<file path="src/rtl/program_counter_unit_pkg.sv">
// Shared definitions for the program counter unit: next-PC select
// encodings and the default instruction step.
package program_counter_unit_pkg;

    // Next-PC select encodings carried on PC_FS.
    typedef enum logic [1:0] {
        PCFS_HOLD = 2'b00,
        PCFS_INC  = 2'b01,
        PCFS_REL  = 2'b10,
        PCFS_ABS  = 2'b11
    } pc_fs_e;

    // Byte increment per instruction (32-bit instruction words).
    localparam int unsigned DEFAULT_STEP = 4;

endpackage

</file>
<file path="src/rtl/program_counter_unit_ras.sv">
// pc_ras: circular return-address stack for the program counter unit.
// The write pointer wraps modulo DEPTH, so a push into a full stack lands
// on the oldest entry; occupancy saturates at DEPTH and the sticky error
// flag records the lost entry. A pop or replace on an empty stack changes
// nothing but the error flag. Stack contents are not reset.
module pc_ras #(
    parameter int unsigned DW    = 32,
    parameter int unsigned DEPTH = 4
) (
    input  logic          clk_i,
    input  logic          rst_i,
    input  logic          en_i,
    input  logic          push_i,
    input  logic          pop_i,
    input  logic          replace_i,
    input  logic [DW-1:0] data_i,
    output logic [DW-1:0] top_o,
    output logic          empty_o,
    output logic          full_o,
    output logic          err_o
);

    localparam int unsigned AW = $clog2(DEPTH);
    localparam logic [AW-1:0] PTR_ONE  = AW'(1);
    localparam logic [AW:0]   CNT_ONE  = (AW + 1)'(1);
    localparam logic [AW:0]   CNT_FULL = (AW + 1)'(DEPTH);

    logic [DW-1:0] mem_q [DEPTH];
    logic [AW-1:0] ptr_q, ptr_d;
    logic [AW:0]   count_q, count_d;
    logic          empty_q, empty_d;
    logic          full_q, full_d;
    logic          err_q, err_d;
    logic [AW-1:0] top_idx;

    // ptr_q is the next free slot, so the top entry sits one below it.
    assign top_idx = ptr_q - PTR_ONE;
    assign top_o   = mem_q[top_idx];
    assign empty_o = empty_q;
    assign full_o  = full_q;
    assign err_o   = err_q;

    // Pointer, occupancy and error next-state from the requested operation.
    always_comb begin
        ptr_d   = ptr_q;
        count_d = count_q;
        err_d   = err_q;
        if (push_i) begin
            ptr_d = ptr_q + PTR_ONE;
            if (count_q == CNT_FULL) begin
                err_d = 1'b1;
            end else begin
                count_d = count_q + CNT_ONE;
            end
        end else if (pop_i) begin
            if (count_q == '0) begin
                err_d = 1'b1;
            end else begin
                ptr_d   = ptr_q - PTR_ONE;
                count_d = count_q - CNT_ONE;
            end
        end else if (replace_i) begin
            if (count_q == '0) begin
                err_d = 1'b1;
            end
        end
        empty_d = (count_d == '0);
        full_d  = (count_d == CNT_FULL);
    end

    // Control state: reset wins over the enable; disabled means frozen.
    always_ff @(posedge clk_i) begin
        if (rst_i) begin
            ptr_q   <= '0;
            count_q <= '0;
            empty_q <= 1'b1;
            full_q  <= 1'b0;
            err_q   <= 1'b0;
        end else if (en_i) begin
            ptr_q   <= ptr_d;
            count_q <= count_d;
            empty_q <= empty_d;
            full_q  <= full_d;
            err_q   <= err_d;
        end
    end

    // Entry storage: push writes the free slot, replace rewrites the top.
    always_ff @(posedge clk_i) begin
        if (!rst_i && en_i) begin
            if (push_i) begin
                mem_q[ptr_q] <= data_i;
            end else if (replace_i && (count_q != '0)) begin
                mem_q[top_idx] <= data_i;
            end
        end
    end

endmodule

</file>
<file path="src/rtl/program_counter_unit.sv">
// program_counter_unit: registered PC with increment, relative branch,
// absolute load and a return-address stack (pc_ras).
// Optional feature macro: PC_ALIGN_CHECK_EN. When defined, a misaligned
// absolute load or return raises the sticky pc_fault output and leaves the
// PC unchanged; when undefined, loaded PCs have their low bits cleared.
// STEP is assumed to be a power of two.
module program_counter_unit
    import program_counter_unit_pkg::*;
#(
    parameter int unsigned PC_W      = 32,
    parameter int unsigned K_W       = 32,
    parameter int unsigned RAS_DEPTH = 4,
    parameter int unsigned STEP      = DEFAULT_STEP
) (
    input  logic            clock,
    input  logic            reset,
    input  logic            stall,
    input  logic [1:0]      PC_FS,
    input  logic [K_W-1:0]  k,
    input  logic [PC_W-1:0] target,
    input  logic            call,
    input  logic            ret,
    output logic [PC_W-1:0] PC_out,
    output logic [PC_W-1:0] PC_plus,
    output logic            ras_empty,
    output logic            ras_full,
    output logic            ras_err
`ifdef PC_ALIGN_CHECK_EN
    ,
    output logic            pc_fault
`endif
);

    localparam int unsigned   SHIFT    = $clog2(STEP);
    localparam logic [PC_W-1:0] STEP_V   = PC_W'(STEP);
    localparam logic [PC_W-1:0] LOW_MASK = PC_W'(STEP - 1);

    logic [PC_W-1:0] pc_q, pc_d;
    logic [PC_W-1:0] pc_inc;
    logic [PC_W-1:0] pc_rel;
    logic [PC_W-1:0] k_ext;
    logic [PC_W-1:0] ras_top;
    logic [PC_W-1:0] load_val;
    logic            load_req;
    logic            ras_push;
    logic            ras_pop;
    logic            ras_replace;

    // Sign-extend (or truncate) the word offset to the PC width.
    generate
        if (K_W >= PC_W) begin : g_k_trunc
            assign k_ext = k[PC_W-1:0];
        end else begin : g_k_sext
            assign k_ext = {{(PC_W - K_W){k[K_W-1]}}, k};
        end
    endgenerate

    assign pc_inc  = pc_q + STEP_V;
    assign pc_rel  = pc_q + (k_ext << SHIFT);
    assign PC_out  = pc_q;
    assign PC_plus = pc_inc;

    // Stack requests: ret dominates; call only pushes on a taken branch;
    // call together with ret swaps the top for the new return address.
    assign ras_push    = call && !ret && PC_FS[1];
    assign ras_pop     = ret && !call;
    assign ras_replace = ret && call;

    pc_ras #(
        .DW    (PC_W),
        .DEPTH (RAS_DEPTH)
    ) u_ras (
        .clk_i     (clock),
        .rst_i     (reset),
        .en_i      (!stall),
        .push_i    (ras_push),
        .pop_i     (ras_pop),
        .replace_i (ras_replace),
        .data_i    (pc_inc),
        .top_o     (ras_top),
        .empty_o   (ras_empty),
        .full_o    (ras_full),
        .err_o     (ras_err)
    );

    // Select the load source (return address or bus target) or the
    // arithmetic next PC; a return on an empty stack falls through to +STEP.
    always_comb begin
        pc_d     = pc_q;
        load_req = 1'b0;
        load_val = '0;
        if (ret) begin
            if (!ras_empty) begin
                load_req = 1'b1;
                load_val = ras_top;
            end else begin
                pc_d = pc_inc;
            end
        end else begin
            case (pc_fs_e'(PC_FS))
                PCFS_HOLD: pc_d = pc_q;
                PCFS_INC:  pc_d = pc_inc;
                PCFS_REL:  pc_d = pc_rel;
                PCFS_ABS: begin
                    load_req = 1'b1;
                    load_val = target;
                end
                default:   pc_d = pc_q;
            endcase
        end
`ifndef PC_ALIGN_CHECK_EN
        if (load_req) begin
            pc_d = load_val & ~LOW_MASK;
        end
`endif
`ifdef PC_ALIGN_CHECK_EN
        if (load_req && ((load_val & LOW_MASK) == '0)) begin
            pc_d = load_val;
        end
`endif
    end

`ifdef PC_ALIGN_CHECK_EN
    logic fault_q, fault_d;

    assign pc_fault = fault_q;

    // A misaligned load keeps the PC (pc_d defaults to pc_q) and latches the fault.
    always_comb begin
        fault_d = fault_q;
        if (load_req && ((load_val & LOW_MASK) != '0)) begin
            fault_d = 1'b1;
        end
    end

    // Sticky fault flag, cleared only by reset.
    always_ff @(posedge clock) begin
        if (reset) begin
            fault_q <= 1'b0;
        end else if (!stall) begin
            fault_q <= fault_d;
        end
    end
`endif

    // PC register: reset beats stall, stall freezes the PC.
    always_ff @(posedge clock) begin
        if (reset) begin
            pc_q <= '0;
        end else if (!stall) begin
            pc_q <= pc_d;
        end
    end

endmodule

</file>
<file path="config.mk">
export PLATFORM = asap7
export DESIGN_NAME = program_counter_unit
export DESIGN_NICKNAME = d
export VERILOG_FILES = /design/src/rtl/program_counter_unit_pkg.sv /design/src/rtl/program_counter_unit_ras.sv /design/src/rtl/program_counter_unit.sv
export SDC_FILE = /design/constraint.sdc
export NUM_CORES = 1
export LEC_CHECK = 0
export ABC_AREA = 1
export BUFFER_PORTS_ARGS = -buffer_cell BUFx4_ASAP7_75t_R
export CAP_MARGIN = 20
export CORE_UTILIZATION = 45
export CORNER = WC
export DETAILED_ROUTE_END_ITERATION = 6
export HOLD_SLACK_MARGIN = 5.0
export PLACE_DENSITY = 0.78
export SYNTH_ARGS = -nofsm -noshare
export SYNTH_HDL_FRONTEND = slang
export SYNTH_SLANG_ARGS = --single-unit
</file>
<file path="constraint.sdc">
# times in ps, capacitances in fF
create_clock -name clock -period 690 [get_ports clock]
set_input_delay 69 -clock clock [delete_from_list [all_inputs] [get_ports clock]]
set_output_delay 69 -clock clock [all_outputs]
set_load 1 [all_outputs]
</file>
==> flow_metrics.py <==
metrics = {
    "clock_tree": {
        "clock_sinks": 158,
        "ctsHtreeMaxLevel": 4,
        "cts_inserted_buffers": 17,
        "worstSkewPairLatency_ps": 127,
        "clkTransAtPathRegs_ps": 25,
        "cts_tree": "built",
        "cts_root_buf": "BUFx4",
        "cts_max_path_buffers": 2,
    },
    "detailed_routing": {
        "drc": 0,
        "firstDrtPassIters": 5,
        "antenna_left": 0,
        "dr.max_layer_used": "M5",
        "vias": 12500,
        "via_per_inst": 7.30,
        "avgRoutedWirePerCell_um": 2.20,
        "wl_m3_mm": 1.84,
        "routedLengthm2_mm": 1.41,
        "drt_iter0_drc": 202,
        "wl_m4_um": 413,
        "drt-total-wl_mm": 3.78,
    },
    "run_status": {
        "status": "finished, final reports clean",
    },
    "global_route": {
        "grt_max_degree": 41,
        "grt_pass1_vias": 11500,
        "overflow": 0,
        "track_usage": 0.101,
        "grt_pass1_wl_mm": 5.86,
    },
    "yosys": {
        "syn_avg_cell_area_um2": 0.116,
        "ys.flop_type": "DFFHQNx1",
        "synth_top_area_cell": "DFFHQNx1",
        "yosysSeqAreaShare": 0.276,
        "syn-cell-area_um2": 167,
        "yosysWarnings": 1,
        "syn_inst": 1438,
        "ys_ff_latch": 158,
        "async_reset_ff_frac": 0,
        "ys_types": 37,
        "yosysTopAreaCellShare": 0.276,
        "synth.top_cells.by_area": "DFFHQNx1, NOR2x1, AO21x1",
    },
    "placed_design": {
        "io_buffer_count": 129,
        "placedCellCount": 1650,
        "place_area_um2": 179,
        "gp_congestion": 0.575,
        "dpl.hpwl_mm": 2.99,
    },
    "setup_path": {
        "cpPeakStageDelay_ps": 97,
        "cp_common_cell": "NAND2x2",
        "worstSetupPathType": "register to output port",
        "rr_worst_depth": 14,
        "path_max_fanout": 5,
        "required_ps": 621,
        "regToRegEndpoint": "PC_out[22]",
        "path_buf_inv": 2,
        "crit_start": "PC_out[5]",
        "critical_path_cell_count": 10,
        "path_delay_family": "simple AND/OR/NAND/NOR gates",
        "start_kind": "register",
        "rrSetupSlack_ps": 110,
        "timing.rr.start": "PC_out[2]",
        "path_cells": "NOR2x1 > NAND2x2 > NOR2x2 > NAND3x2 > NOR2x2 > NAND2x2 > OAI21x1 > NAND2x2 > INVx1 > BUFx4",
        "slowest_stage": "DFFHQNx1",
        "endpoint_kind": "output port",
        "cp-endpoint": "PC_plus[27]",
        "crit_arrival_ps": 601,
    },
    "layout": {
        "drive_gt1_frac": 0.261,
        "stdcell_area_um2": 188,
        "instances_no_fill": 1716,
        "nets": 1633,
        "final_common_cell": "NOR2x1",
        "final_cell_mix": "NOR2x1, INVx1, AO21x1",
        "diodes": 0,
        "area_growth_pct": 12.5,
    },
    "sta": {
        "hold-worst-slack_ps": 15.2,
        "grt_setup_unrepaired": "yes",
        "post-route-period-util": 0.970,
        "drv_slew": 0,
        "worst_pin_slew_ps": 236,
        "slew_headroom": 0.262,
        "setup_viol": 0,
        "clock_skew_ps": 8.50,
        "min_period_ps": 670,
        "hold_viol_final": 0,
        "max_freq_ghz": 1.49,
        "setup-tns-final_ps": 0,
    },
    "floorplanning": {
        "die_area_um2": 452,
        "core_area_um2": 369,
        "die_x_um": 21.3,
        "rows": 71,
        "initial_core_util": 0.453,
        "ios": 138,
        "dieHeight_um": 21.3,
    },
    "pwr": {
        "ir_drop_mv": 1.61,
        "power_per_cell_area_mw_per_mm2": 3960,
        "p_leak_nw": 2230,
    },
    "flow_run": {
        "drv_cap": 0,
    },
    "min_path": {
        "hp-class": "primary input to register",
    },
}
[tightest hold or removal path: cells and delay by family]
family | cells | cell delay (ps)
AOI/OAI and AO/OA | 3 | 60
buffers and inverters | 1 | 33
[area by class of cell]
| cell class | instances | area (um^2) |
|---|---|---|
| Clock buffer | 23 | 4.74 |
| Inverter | 211 | 9.55 |
| Fill cell | 1842 | 181 |
| Clock inverter | 9 | 1.01 |
| Multi-Input combinational cell | 986 | 105 |
| Sequential cell | 158 | 46.1 |
| Tap cell | 142 | 4.14 |
| Tie cell | 4 | 0.175 |
| Timing Repair Buffer | 183 | 17.3 |
[per-layer routing]
layer  GRT usage  vias to the layer above
M3         0.204                      783
M5        0.0239                        0
M1             -                     4926
M6             0                        0
M7             0                        -
M2         0.235                     6699
M4        0.0251                      123
[how the worst min path moves through the flow]
stage / startpoint / to / cells after the start
floorplan: target[2] / PC_out[2] / 2
global route: stall / u_ras.err_o / 3
detailed placement: u_ras.mem_q[2][28] / u_ras.mem_q[2][28] / 2
finish: target[30] / PC_out[30] / 4
CTS: target[30] / PC_out[30] / 4
global placement: u_ras.err_o / u_ras.err_o / 2
[per-stage QoR]
step | total power (W) | util | setup WS [ps]
after floorplan | 0.000498 | - | 118
after CTS | 0.000744 | 0.506 | 1.63
after global routing | 0.000766 | 0.510 | -2.82
after global placement | 0.000541 | 0.486 | 108
after detailed placement | 0.000543 | 0.486 | 103
final | 0.000744 | 0.510 | 20.4
[logic make-up (layout without fill, tap and decap cells)]
family                     count (synthesis)  count (layout)  synth area share
AOI/OAI and AO/OA                        490             490             0.322
and+or+nand+nor                          411             411             0.222
buffers and inverters                    293             426            0.0978
DFF                                      158             158             0.276
xor gates and xnor gates                  84              84            0.0807
adders and majority gates                  1               1           0.00122
other                                      1               4          0.000262
[where the power goes]
part	internal, W	switching, W
combinational	0.000114	0.000120
sequential	0.000276	0.0000281
clock	0.000118	0.0000858
[Yosys cell counts, types with 9 or more instances]
library cell / count
AOI221x1: 9
AO21x1: 186
OAI21x1: 75
AOI22x1: 18
XNOR2x2: 22
OA21x2: 30
DFFHQNx1: 158
AO221x1: 36
BUFx3: 16
AND3x1: 16
XOR2x2: 62
OA211x2: 17
AOI21x1: 113
NOR2x1: 228
INVx2: 16
INVx1: 194
NAND2x1: 119
BUFx2: 61
AND2x2: 23
[sequential cells by signal, indices dropped and copies added, names as in the netlist]
register	count
PC_out	30
u_ras.count_q	3
u_ras.empty_o	1
u_ras.err_o	1
u_ras.full_o	1
u_ras.mem_q	120
u_ras.ptr_q	2
[timing repair]
action	CTS	global route
pin swaps	0	6
gates resized for setup	3	8
hold buffers	9	0
setup buffers	8	17
gates cloned	0	0
endpoints found under the setup margin	11	7
endpoints found under the hold margin	9	0
Power figures use the tool's default switching activity.
